<file path="config.mk">
export PLATFORM = ihp-sg13g2
export DESIGN_NAME = serial_rx_framer
export DESIGN_NICKNAME = d
export VERILOG_FILES = /design/src/rtl/serial_rx_pkg.sv /design/src/rtl/rx_bit_timer.sv /design/src/rtl/serial_rx_framer.sv
export SDC_FILE = /design/constraint.sdc
export NUM_CORES = 1
export LEC_CHECK = 0
export ABC_AREA = 1
export BUFFER_PORTS_ARGS = -buffer_cell sg13g2_buf_2
export CAP_MARGIN = 40
export CELL_PAD_IN_SITES_DETAIL_PLACEMENT = 2
export CELL_PAD_IN_SITES_GLOBAL_PLACEMENT = 2
export CORE_UTILIZATION = 35
export CTS_BUF_LIST = sg13g2_buf_16
export DETAILED_ROUTE_END_ITERATION = 8
export GPL_ROUTABILITY_DRIVEN = 0
export HOLD_SLACK_MARGIN = 0.05
export PLACE_DENSITY_LB_ADDON = 0.1
export SKIP_LAST_GASP = 1
export SLEW_MARGIN = 20
export SYNTH_ARGS = -nofsm -noshare
export SYNTH_HDL_FRONTEND = slang
export SYNTH_SLANG_ARGS = --single-unit
export TNS_END_PERCENT = 10
</file>
<file path="constraint.sdc">
create_clock -name clk -period 1.04 [get_ports clk]
set_clock_uncertainty 0.15 [all_clocks]
set_input_delay 0.052 -clock clk [delete_from_list [all_inputs] [get_ports clk]]
set_output_delay 0.052 -clock clk [all_outputs]
set_load 0.1 [all_outputs]
</file>
<file path="src/rtl/serial_rx_pkg.sv">
// Shared types and default parameters for the serial receive framer.
// Pure declarations: no latency, no flow control.
package serial_rx_pkg;

    localparam int DEF_NUM_BITS     = 8;
    localparam int DEF_CLKS_PER_BIT = 10;

    typedef enum logic [2:0] {
        IDLE,
        START,
        DATA,
        STOP,
        LOAD
    } rx_state_t;

endpackage

</file>
<file path="src/rtl/rx_bit_timer.sv">
// Bit-period down-counter that strobes o_sample when it reaches zero while enabled; reloads on strobe or load.
// First strobe comes HALF (i_half) or CLKS_PER_BIT cycles after i_load; no backpressure, strobe is never held.
module rx_bit_timer
    import serial_rx_pkg::*;
#(
    parameter int CLKS_PER_BIT = DEF_CLKS_PER_BIT
) (
    input  logic clk,
    input  logic rst,
    input  logic i_en,
    input  logic i_load,
    input  logic i_half,
    output logic o_sample
);

    localparam int CW = $clog2(CLKS_PER_BIT);
    localparam logic [CW-1:0] FULL_M1 = CW'(CLKS_PER_BIT - 1);
    localparam logic [CW-1:0] HALF_M1 = CW'(CLKS_PER_BIT / 2 - 1);

    logic [CW-1:0] r_cnt;

    assign o_sample = i_en && (r_cnt == '0);

    // Parked at zero when disabled so nothing free-runs between frames.
    always_ff @(posedge clk or posedge rst) begin
        if (rst) begin
            r_cnt <= '0;
        end else if (i_load) begin
            r_cnt <= i_half ? HALF_M1 : FULL_M1;
        end else if (o_sample) begin
            r_cnt <= FULL_M1;
        end else if (i_en) begin
            r_cnt <= r_cnt - 1'b1;
        end else begin
            r_cnt <= '0;
        end
    end

endmodule

</file>
<file path="src/rtl/serial_rx_framer.sv">
// Serial receive framer: start detect, mid-bit LSB-first sampling, stop check, word and status presentation.
// data_ready rises HALF+(NUM_BITS+1)*CLKS_PER_BIT+2 cycles after edge detect; no backpressure, unread words are overwritten and flagged as overrun.
module serial_rx_framer
    import serial_rx_pkg::*;
#(
    parameter int NUM_BITS     = DEF_NUM_BITS,
    parameter int CLKS_PER_BIT = DEF_CLKS_PER_BIT
) (
    input  logic                clk,
    input  logic                rst,
    input  logic                serial_in,
    input  logic                data_read,
    output logic [NUM_BITS-1:0] rx_data,
    output logic                data_ready,
    output logic                framing_error,
    output logic                overrun_error,
    output logic                rx_busy
);

    localparam int BW = $clog2(NUM_BITS + 1);
    localparam logic [BW-1:0] LAST_BIT = BW'(NUM_BITS - 1);

    rx_state_t           r_state;
    logic [1:0]          r_sync;
    logic                r_s_prev;
    logic [NUM_BITS-1:0] r_shift;
    logic [BW-1:0]       r_bit_cnt;
    logic                r_stop;
    logic [NUM_BITS-1:0] r_rx_data;
    logic                r_data_ready;
    logic                r_framing;
    logic                r_overrun;
    logic                r_busy;

    logic w_s_in;
    logic w_edge;
    logic w_timer_en;
    logic w_timer_load;
    logic w_sample;

    assign w_s_in       = r_sync[1];
    assign w_edge       = r_s_prev & ~w_s_in;
    assign w_timer_en   = (r_state == START) || (r_state == DATA) || (r_state == STOP);
    assign w_timer_load = (r_state == IDLE) && w_edge;

    rx_bit_timer #(
        .CLKS_PER_BIT(CLKS_PER_BIT)
    ) u_timer (
        .clk     (clk),
        .rst     (rst),
        .i_en    (w_timer_en),
        .i_load  (w_timer_load),
        .i_half  (r_state == IDLE),
        .o_sample(w_sample)
    );

    always_ff @(posedge clk or posedge rst) begin
        if (rst) begin
            r_sync   <= 2'b11;
            r_s_prev <= 1'b1;
        end else begin
            r_sync   <= {r_sync[0], serial_in};
            r_s_prev <= w_s_in;
        end
    end

    always_ff @(posedge clk or posedge rst) begin
        if (rst) begin
            r_state      <= IDLE;
            r_shift      <= '1;
            r_bit_cnt    <= '0;
            r_stop       <= 1'b0;
            r_rx_data    <= '0;
            r_data_ready <= 1'b0;
            r_framing    <= 1'b0;
            r_overrun    <= 1'b0;
            r_busy       <= 1'b0;
        end else begin
            // A read acknowledges the held word; a LOAD in the same cycle overrides below.
            if (data_read) begin
                r_data_ready <= 1'b0;
                r_overrun    <= 1'b0;
            end
            case (r_state)
                IDLE: begin
                    if (w_edge) begin
                        r_state <= START;
                        r_busy  <= 1'b1;
                    end
                end
                START: begin
                    if (w_sample) begin
                        if (!w_s_in) begin
                            r_state   <= DATA;
                            r_bit_cnt <= '0;
                        end else begin
                            r_state <= IDLE;
                            r_busy  <= 1'b0;
                        end
                    end
                end
                DATA: begin
                    if (w_sample) begin
                        r_shift   <= {w_s_in, r_shift[NUM_BITS-1:1]};
                        r_bit_cnt <= r_bit_cnt + 1'b1;
                        if (r_bit_cnt == LAST_BIT) begin
                            r_state <= STOP;
                        end
                    end
                end
                STOP: begin
                    if (w_sample) begin
                        r_stop  <= w_s_in;
                        r_state <= LOAD;
                    end
                end
                LOAD: begin
                    r_rx_data    <= r_shift;
                    r_data_ready <= 1'b1;
                    r_framing    <= ~r_stop;
                    r_overrun    <= r_data_ready & ~data_read;
                    r_state      <= IDLE;
                    r_busy       <= 1'b0;
                end
                default: begin
                    r_state <= IDLE;
                    r_busy  <= 1'b0;
                end
            endcase
        end
    end

    assign rx_data       = r_rx_data;
    assign data_ready    = r_data_ready;
    assign framing_error = r_framing;
    assign overrun_error = r_overrun;
    assign rx_busy       = r_busy;

endmodule

</file>
Word-level counts from Yosys, hierarchy flattened

Index checks and enable logic that the tools add are counted.

Register bits after elaboration: 35
Input port bits: 4
Output and inout port bits: 12
Word-level logic and storage cells: 68

$add $sub $neg: 2
Equality and inequality tests: 12
Mux-type cells: 22
Bitwise logic cells: 6
Reduce and logical (&&, ||, !) cells: 14

Operators by type and width:

| operator                                               | count |
|---|---|
| two-way mux 4 bit                                      | 7 |
| two-way mux 3 bit                                      | 5 |
| case mux 3 bit (4 select lines)                        | 1 |
| inequality test 2 x 1 -> 1 bit (second input constant) | 4 |
| case mux 4 bit (2 select lines)                        | 1 |
| AND reduction 4 bit                                    | 2 |
| == test 3 x 2 -> 1 bit (second input constant)         | 2 |
| two-way mux 1 bit                                      | 6 |
| inequality test 2 bit (second input constant)          | 3 |
| AND reduction 5 bit                                    | 1 |
| adder 4 x 1 -> 4 bit (second input constant)           | 1 |
| == test 4 x 3 -> 1 bit (second input constant)         | 1 |
| zero test 4 bit                                        | 1 |
| inverter 1 bit                                         | 4 |
| AND reduction 2 bit                                    | 2 |
| nonzero test 2 bit                                     | 2 |
| subtractor 4 x 1 -> 4 bit (second input constant)      | 1 |
| == test 3 x 1 -> 1 bit (second input constant)         | 1 |
| == test 3 bit (second input constant)                  | 1 |
| zero test 3 bit                                        | 1 |
| case mux 1 bit (3 select lines)                        | 1 |
| AND 1 bit                                              | 2 |
| logical AND 1 bit                                      | 2 |
| logical OR 1 bit                                       | 2 |
| other kinds (2)                                        | 2 |

Logic depth before layout (Yosys ltp)

Gate-level depths: netlist of run 1.

Word-level depth: 6
Gate-level depth with buffers: 8
Depth with buffers taken out: 8

By module

Synthesis of run 1 repeated with hierarchy kept, for this count alone.

Cell total of the unflattened synthesis: 158
Area, all modules: 2765.1 um2

Modules (own cells, without submodules):

| module           | instances | cells an instance | area an instance (um2) | sequential area each (um2) |
|---|---|---|---|---|
| serial_rx_framer | 1         | 131               | 2384.1                 | 1518.7 |
| rx_bit_timer     | 1         | 27                | 381.0                  | 196.0 |

Least setup slack after synthesis of run 1

Ideal clock, no wire load.

Kind: flip-flop to flip-flop
From: register u_timer.r_cnt[0]
To: register r_shift[6]
Library setup time: 122 ps
Arrival time: 791 ps
Required time: 768 ps
Setup slack: -23 ps
Cell stages (with the launch flop): 7
Buffers on the path: 2
Period minus slack after synthesis: 1063 ps
Cell sequence: dfrbpq_1 > nor2_2 > nand3_1 > buf_4 > nor2_2 > buf_8 > mux2_1

Cells in the longest elaborated chain, start to end: 3

RTL lines:

| what                          | RTL line                | text |
|---|---|---|
| start: declaration            | rx_bit_timer.sv:20      | `logic [CW-1:0] r_cnt;` |
| start signal: assignment      | rx_bit_timer.sv:29      | `r_cnt <= i_half ? HALF_M1 : FULL_M1;` |
| start signal: assignment      | rx_bit_timer.sv:33      | `r_cnt <= r_cnt - 1'b1;` |
| zero test 4 bit               | rx_bit_timer.sv:22      | `assign o_sample = i_en && (r_cnt == '0);` |
| logical AND 1 bit             | rx_bit_timer.sv:22      |  |
| AND reduction 2 bit (no line) | n/a                     |  |
| end signal: assignment        | serial_rx_framer.sv:104 | `r_shift <= {w_s_in, r_shift[NUM_BITS-1:1]};` |
| end: declaration              | serial_rx_framer.sv:26  | `logic [NUM_BITS-1:0] r_shift;` |

Every way passes these cells.
A chain may end at the register's enable or synchronous reset.

Final worst setup path of run 1

From: register r_state[2]
To: register r_bit_cnt[2]

Cells in the longest elaborated chain, start to end: 6
Elaborated cells on any way between the ends: 12
Those cells by class: 6 x eq/ne; 1 x mux; 5 x reduce/logical

RTL lines:

| what                                                                    | RTL line                                       | text |
|---|---|---|
| start: declaration                                                      | serial_rx_framer.sv:23                         | `rx_state_t r_state;` |
| start signal: assignment                                                | serial_rx_framer.sv:69                         | `r_state <= IDLE;` |
| start signal: assignment                                                | serial_rx_framer.sv:87                         | `r_state <= START;` |
| start signal: assignment                                                | serial_rx_framer.sv:94                         | `r_state <= DATA;` |
| == test 3 x 1 -> 1 bit / == test 3 x 2 -> 1 bit (equally long branches) | serial_rx_framer.sv:43, serial_rx_framer.sv:84 |  |
| logical OR 1 bit (2 in a row)                                           | serial_rx_framer.sv:43                         | `assign w_timer_en = (r_state == START) \|\| (r_state == DATA) \|\| (r_state == STOP);` |
| logical AND 1 bit                                                       | rx_bit_timer.sv:22                             |  |
| inequality test 2 x 1 -> 1 bit (no line)                                | n/a                                            |  |
| AND reduction 4 bit (no line)                                           | n/a                                            |  |
| end signal: assignment                                                  | serial_rx_framer.sv:105                        | `r_bit_cnt <= r_bit_cnt + 1'b1;` |
| end: declaration                                                        | serial_rx_framer.sv:27                         | `logic [BW-1:0] r_bit_cnt;` |

Parallel ways exist; a longest one is shown, timed or not.

==> results of run 1 <==
==> per-stage QoR <==
step / utilization [%] / TNS (ps) / std cells / setup WS [ps]
finish: 50.3 / -295 / 213 / -45.6
CTS: 49.8 / -977 / 210 / -72.7
detailed placement: 42.3 / -860 / 191 / -141
global placement: 42.3 / -140 / 191 / -51.4
floorplan: - / -9.91 / 145 / -9.91
global route: 50.3 / -2370 / 213 / -138
==> power groups by stage <==
stage	registers [mW]	clock network [mW]	logic, mW
finish	2.70	1.75	1.89
global route	2.75	1.84	2.06
CTS	2.70	1.78	1.87
detailed placement	2.71	0	1.76
global placement	2.69	0	1.72
floorplan	3.26	0	0.664
==> routing by layer <==
| metal | GRT usage [%] | wire (um) | vias up |
|---|---|---|---|
| Metal5 | 0 | 0 | - |
| Metal1 | - | - | 631 |
| Metal2 | 12.2 | 2760 | 543 |
| Metal3 | 7.19 | 2030 | 10 |
| Metal4 | 0 | 42 | 0 |
==> cells in the mapped netlist (all sizes together) <==
| cell type | instances |
|---|---|
| nor3 | 3 |
| buf | 4 |
| mux2 | 4 |
| and3 | 1 |
| nand2 | 28 |
| nand3 | 4 |
| a21o | 1 |
| nand2b | 5 |
| inv | 14 |
| xnor2 | 1 |
| dfrbpq | 35 |
| a21oi | 12 |
| nor2b | 3 |
| nor2 | 14 |
| o21ai | 16 |
==> registers in the layout (all words and copies together) (netlist names) <==
register,cells
r_shift,8
rx_busy,1
u_timer.r_cnt,4
r_s_prev,1
overrun_error,1
r_stop,1
data_ready,1
r_bit_cnt,4
framing_error,1
r_state,3
rx_data,8
r_sync,2
==> final cells by class <==
type                    instances  area, sq um  share of cell area (%)
clock buffers                   9          408                    11.2
clock inverters                 7         38.1                    1.05
inverters                      14         83.5                    2.30
multi-input cells              92          869                    23.9
flip-flops and latches         35         1720                    47.5
repair buffers                 56          510                    14.0
==> kinds of logic after synthesis <==
logic type	synth area share [%]
buffers and inverters	5.07
and+or+nand+nor	17.7
DFF	63.9
muxes	2.70
xor gates and xnor gates	0.541
AOI/OAI and AO/OA	10.1
==> timing repair <==
| action | 4_1_cts | 5_1_grt |
|---|---|---|
| endpoints found under the hold margin | 4 | 0 |
| setup endpoints to repair | 24 | 28 |
| pin swaps | 2 | 5 |
| setup buffers | 0 | 3 |
| resized for setup | 9 | 4 |
| cloned | 0 | 0 |
| hold buffers | 3 | 0 |
==> worst paths after layout <==
path	start	to	slack [ps]	depth (start not counted)
worst min-delay path	rst	r_shift[7]	70	2
min in group clk	r_shift[5]	rx_data[5]	130	1
worst max register to register	r_state[2]	r_bit_cnt[2]	-50	7
worst max-delay path	r_state[2]	r_bit_cnt[2]	-50	7
worst min register to register	r_shift[5]	rx_data[5]	130	1
max in group asynchronous	rst	r_bit_cnt[0]	370	3
==> critical path: cells and delay by family, from the launching register on <==
kind / cells / cell delay, ps
AOI/OAI and AO/OA: 1 / 90
buffers and inverters: 2 / 140
and+or+nand+nor: 4 / 370
DFF: 1 / 210
==> impl_metrics.ini, run 1 <==
[clocking]
numCtsBuffers = 9
clk_pin_slew_ps = 20
clock-sinks = 35
htreeDepth = 3
clk_latency_ps = 160
cts_root_buffer = buf_16
cts_buffer_depth = 2
cts_tree = built

[outcome]
outcome = complete, but fails checks
violations = setup timing

[run]
cap_viol_max_count = 0

[synth]
synth_largest_area_cell = dfrbpq_1
netlist.area_leader.share_pct = 63.9
synth_area_leaders = dfrbpq_1, nand2_1, o21ai_1, a21oi_1, mux2_1
syn-cell-area_sq_um = 2690
yosys_warnings = 1
postSynthAreaPerCell_sq_um = 18.5
ys_seq_area_share_pct = 63.9
postSynthCellCount = 145
ys_types = 22
ys_ff_latch = 35
syn_nets = 149

[cells_and_area]
fill_cells = 442
fin_area_sq_um = 3630
drive_gt1_share_pct = 24.9
layout_common_cells = dfrbpq_1, buf_1, nand2_1
diodes = 0
layout-area-overhead-vs-synth_pct = 35.3
fin_nets = 212

[floorplan]
die_h_um = 123
core_sq_um = 7220
fp.dieW_um = 123
row_count = 22
initial_core_util_pct = 37.2
n_tap_cell = 0
dieArea_sq_um = 15000
io_pins = 16

[sta]
hold_viol_final = 0
fmax_mhz = 921
final-setup-viol-count = 12
fin_crit_sh_pct = 104
timing.hold.ws_ps = 71.4
worst_slew_pin_slew_ps = 225
grt_setup_unrepaired = true
slew_headroom_pct = 91.0
drv_fanout = 0
slew_viol_final = 0
fin_ws_ps = -45.6
fin_crit_ps = 1090

[grt]
grt_max_degree = 9
grt_pass1_vias = 1331
track_usage_pct = 4.69
antenna_found_initial = 0
gr-total-overflow = 0
grt_pass1_wl_mm = 8.01

[routing]
drtIter0Drc = 54
drc = 0
vias = 1184
ant_nets = 0
vias_per_cell = 5.56
firstDrtPassIters = 4
wirelength_mm = 4.83
wl_per_cell_um = 22.7

[critical_path]
critPathKind = reg2reg
required_ps = 930
start_kind = register
crit_top_cell = nor2_2
endpoint_kind = register
max_stage_delay_ps = 210
worstPathCellList = buf_1, nor2_2, inv_4, nor2_2, nor2b_2, a21oi_1, nor2_1
worstPathArrival_ps = 970
crit_path_top_delay_cell = dfrbpq_2
cp_max_fo = 5

[placement]
dp_hpwl_mm = 3.66
portBuffers = 15
dpl-instance-area_sq_um = 3060

[hold_path]
min_path_type = in2async

[power]
p_switching_mw = 1.89
peakVddDrop_v = 0.00884
p_seq_share_pct = 42.6
internal_power_mw = 4.46
sw_frac_of_total_pct = 29.8
p_total_mw = 6.35
combinationalPowerShare_pct = 29.8
p_per_area_nw_per_um2 = 1750
p_leak_nw = 248
p_clk_share_pct = 27.6
(Power assumes the default switching activity.)
==> run 2, diff against run 1 <==
--- a/config.mk
+++ b/config.mk
@@ -5,12 +5,11 @@
 export SDC_FILE = /design/constraint.sdc
 export NUM_CORES = 1
 export LEC_CHECK = 0
-export ABC_AREA = 1
 export BUFFER_PORTS_ARGS = -buffer_cell sg13g2_buf_2
 export CAP_MARGIN = 40
 export CELL_PAD_IN_SITES_DETAIL_PLACEMENT = 2
 export CELL_PAD_IN_SITES_GLOBAL_PLACEMENT = 2
-export CORE_UTILIZATION = 35
+export CORE_UTILIZATION = 36
 export CTS_BUF_LIST = sg13g2_buf_16
 export DETAILED_ROUTE_END_ITERATION = 8
 export GPL_ROUTABILITY_DRIVEN = 0
==> impl_metrics.ini, run 2 <==
[floorplan]
row_count = 22
core_sq_um = 7070
fp.dieW_um = 121
n_tap_cell = 0
io_pins = 16
dieArea_sq_um = 14500
die_h_um = 121
initial_core_util_pct = 37.3

[sta]
fin_crit_sh_pct = 111
grt_setup_unrepaired = true
slew_headroom_pct = 91.2
timing.hold.ws_ps = 88.4
hold_viol_final = 0
fin_crit_ps = 1160
drv_fanout = 0
worst_slew_pin_slew_ps = 220
slew_viol_final = 0
fin_ws_ps = -115
fmax_mhz = 866
final-setup-viol-count = 18

[clocking]
numCtsBuffers = 9
cts_buffer_depth = 2
clock-sinks = 35
htreeDepth = 3
cts_tree = built
clk_pin_slew_ps = 20
clk_latency_ps = 160
cts_root_buffer = buf_16

[synth]
synth_mux_area_share_pct = 6.88
syn-cell-area_sq_um = 2640
netlist.area_leader.share_pct = 65.0
synth_compound_area_share_pct = 9.56
synthSimpleGateAreaFrac_pct = 14.9
ys_seq_area_share_pct = 65.0
synth_top_flop_cell = dfrbpq_1
synth_area_leaders = dfrbpq_1, mux2_1, nand2_1, o21ai_1, a21oi_1
syn_nets = 129
ys_ff_latch = 35
postSynthCellCount = 125
postSynthAreaPerCell_sq_um = 21.1
synth_largest_area_cell = dfrbpq_1
yosys_warnings = 1
synth_comb_area_leader = simple AND/OR/NAND/NOR gates
ys_types = 25
ys_top_cells_by_count = dfrbpq_1, nand2_1, o21ai_1, mux2_1
synth-xor-area-share_pct = 1.10
post-synth-top-count-cell = dfrbpq_1

[routing]
vias = 1074
wirelength_mm = 4.73
firstDrtPassIters = 3
ant_nets = 0
drtIter0Drc = 42
vias_per_cell = 5.71
wl_per_cell_um = 25.2
drc = 0

[cells_and_area]
fill_cells = 430
fin_nets = 187
layout-area-overhead-vs-synth_pct = 34.6
layout_common_cells = dfrbpq_1, buf_1, buf_2
utilization_pct = 50.3
final_common_cell = dfrbpq_1
diodes = 0
drive_gt1_share_pct = 21.3

[critical_path]
endpoint_kind = register
critPathKind = reg2reg
required_ps = 900
worstPathArrival_ps = 1020
start_kind = register
cp_max_fo = 3

[power]
peakVddDrop_v = 0.0112
p_leak_nw = 241
p_per_area_nw_per_um2 = 1660

[grt]
track_usage_pct = 5.16
antenna_found_initial = 0
grt_max_degree = 9
grt_pass1_wl_mm = 8.02
gr-total-overflow = 0
grt_pass1_vias = 1232

[run]
cap_viol_max_count = 0

[hold_path]
min_path_type = in2async

[outcome]
outcome = complete, but fails checks
violations = setup timing

[placement]
post-place-ws_ps = -117
dp_hpwl_mm = 3.55
portBuffers = 15
-- run 2: changes by cell type after synthesis, sizes merged, moves of 3 or more --
cell	previous run	this run
a21o	1	4
a21oi	12	7
inv	14	7
mux2	4	10
nand2	28	17
nand2b	5	2
nor2	14	3
o21ai	16	12
-- run 2: area by class of cell --
type                            instances  area [sq um]  area share [%]
Multi-Input combinational cell         79           858            24.2
Timing Repair Buffer                   51           488            13.7
Clock inverter                          7          38.1            1.07
Sequential cell                        35          1720            48.4
Inverter                                7          38.1            1.07
Clock buffer                            9           408            11.5
-- run 2: worst max-delay path, stage by stage, from the launching register on --
cell and delay [ps]:
dfrbpq_2 180, buf_2 80, or4_2 270, or4_1 200, a221oi_1 130
-- run 2: metal layers --
layer   vias up  wire (um)  GRT usage (%)
Metal1      590          -              -
Metal2      482       2790           13.5
Metal3        2       1930           7.77
Metal4        0          7              0
Metal5        -          0              0
-- run 2: per-stage QoR --
step                      TNS, ps  power, mW  area [sq um]  std cells
after CTS                   -1170       5.95          3550        188
after detailed placement    -1390       4.16          3040        168
after floorplan              -529       3.69          2650        125
after global placement       -948       4.10          3040        168
after global routing        -2870       6.17          3550        188
final                       -1190       5.90          3550        188
-- run 2: cells by family (layout without fill, tap and decap cells) --
kind of cell	count (synthesis)	after routing
AO/OA/AOI/OAI	25	25
multiplexers	10	10
AND/OR/NAND/NOR	42	42
buffers and inverters	11	74
XOR/XNOR	2	2
flip-flops	35	35
-- run 2: where the power goes --
part / internal (mW) / total (mW) / switching, mW
registers: 2.42 / 2.59 / 0.174
clock network: 1.27 / 1.75 / 0.474
logic: 0.511 / 1.56 / 1.05
-- run 2: final timing paths --
check / start / endpoint / slack, ps / cells past startpoint
setup / recovery: u_timer.r_cnt[1] / r_state[0] / -120 / 4
setup reg to reg: u_timer.r_cnt[1] / r_state[0] / -120 / 4
min in group clk: rx_data[7] / rx_data[7] / 130 / 2
hold reg to reg: rx_data[7] / rx_data[7] / 130 / 2
hold / removal: rst / r_bit_cnt[2] / 90 / 2
max in group asynchronous: rst / u_timer.r_cnt[2] / 360 / 3
-- run 2: timing repair --
action / CTS / global route
hold buffers: 3 / 0
endpoints found under the setup margin: 19 / 29
gates resized for setup: 0 / 1
pin swaps: 1 / 1
endpoints found under the hold margin: 4 / 0
setup buffers: 1 / 0
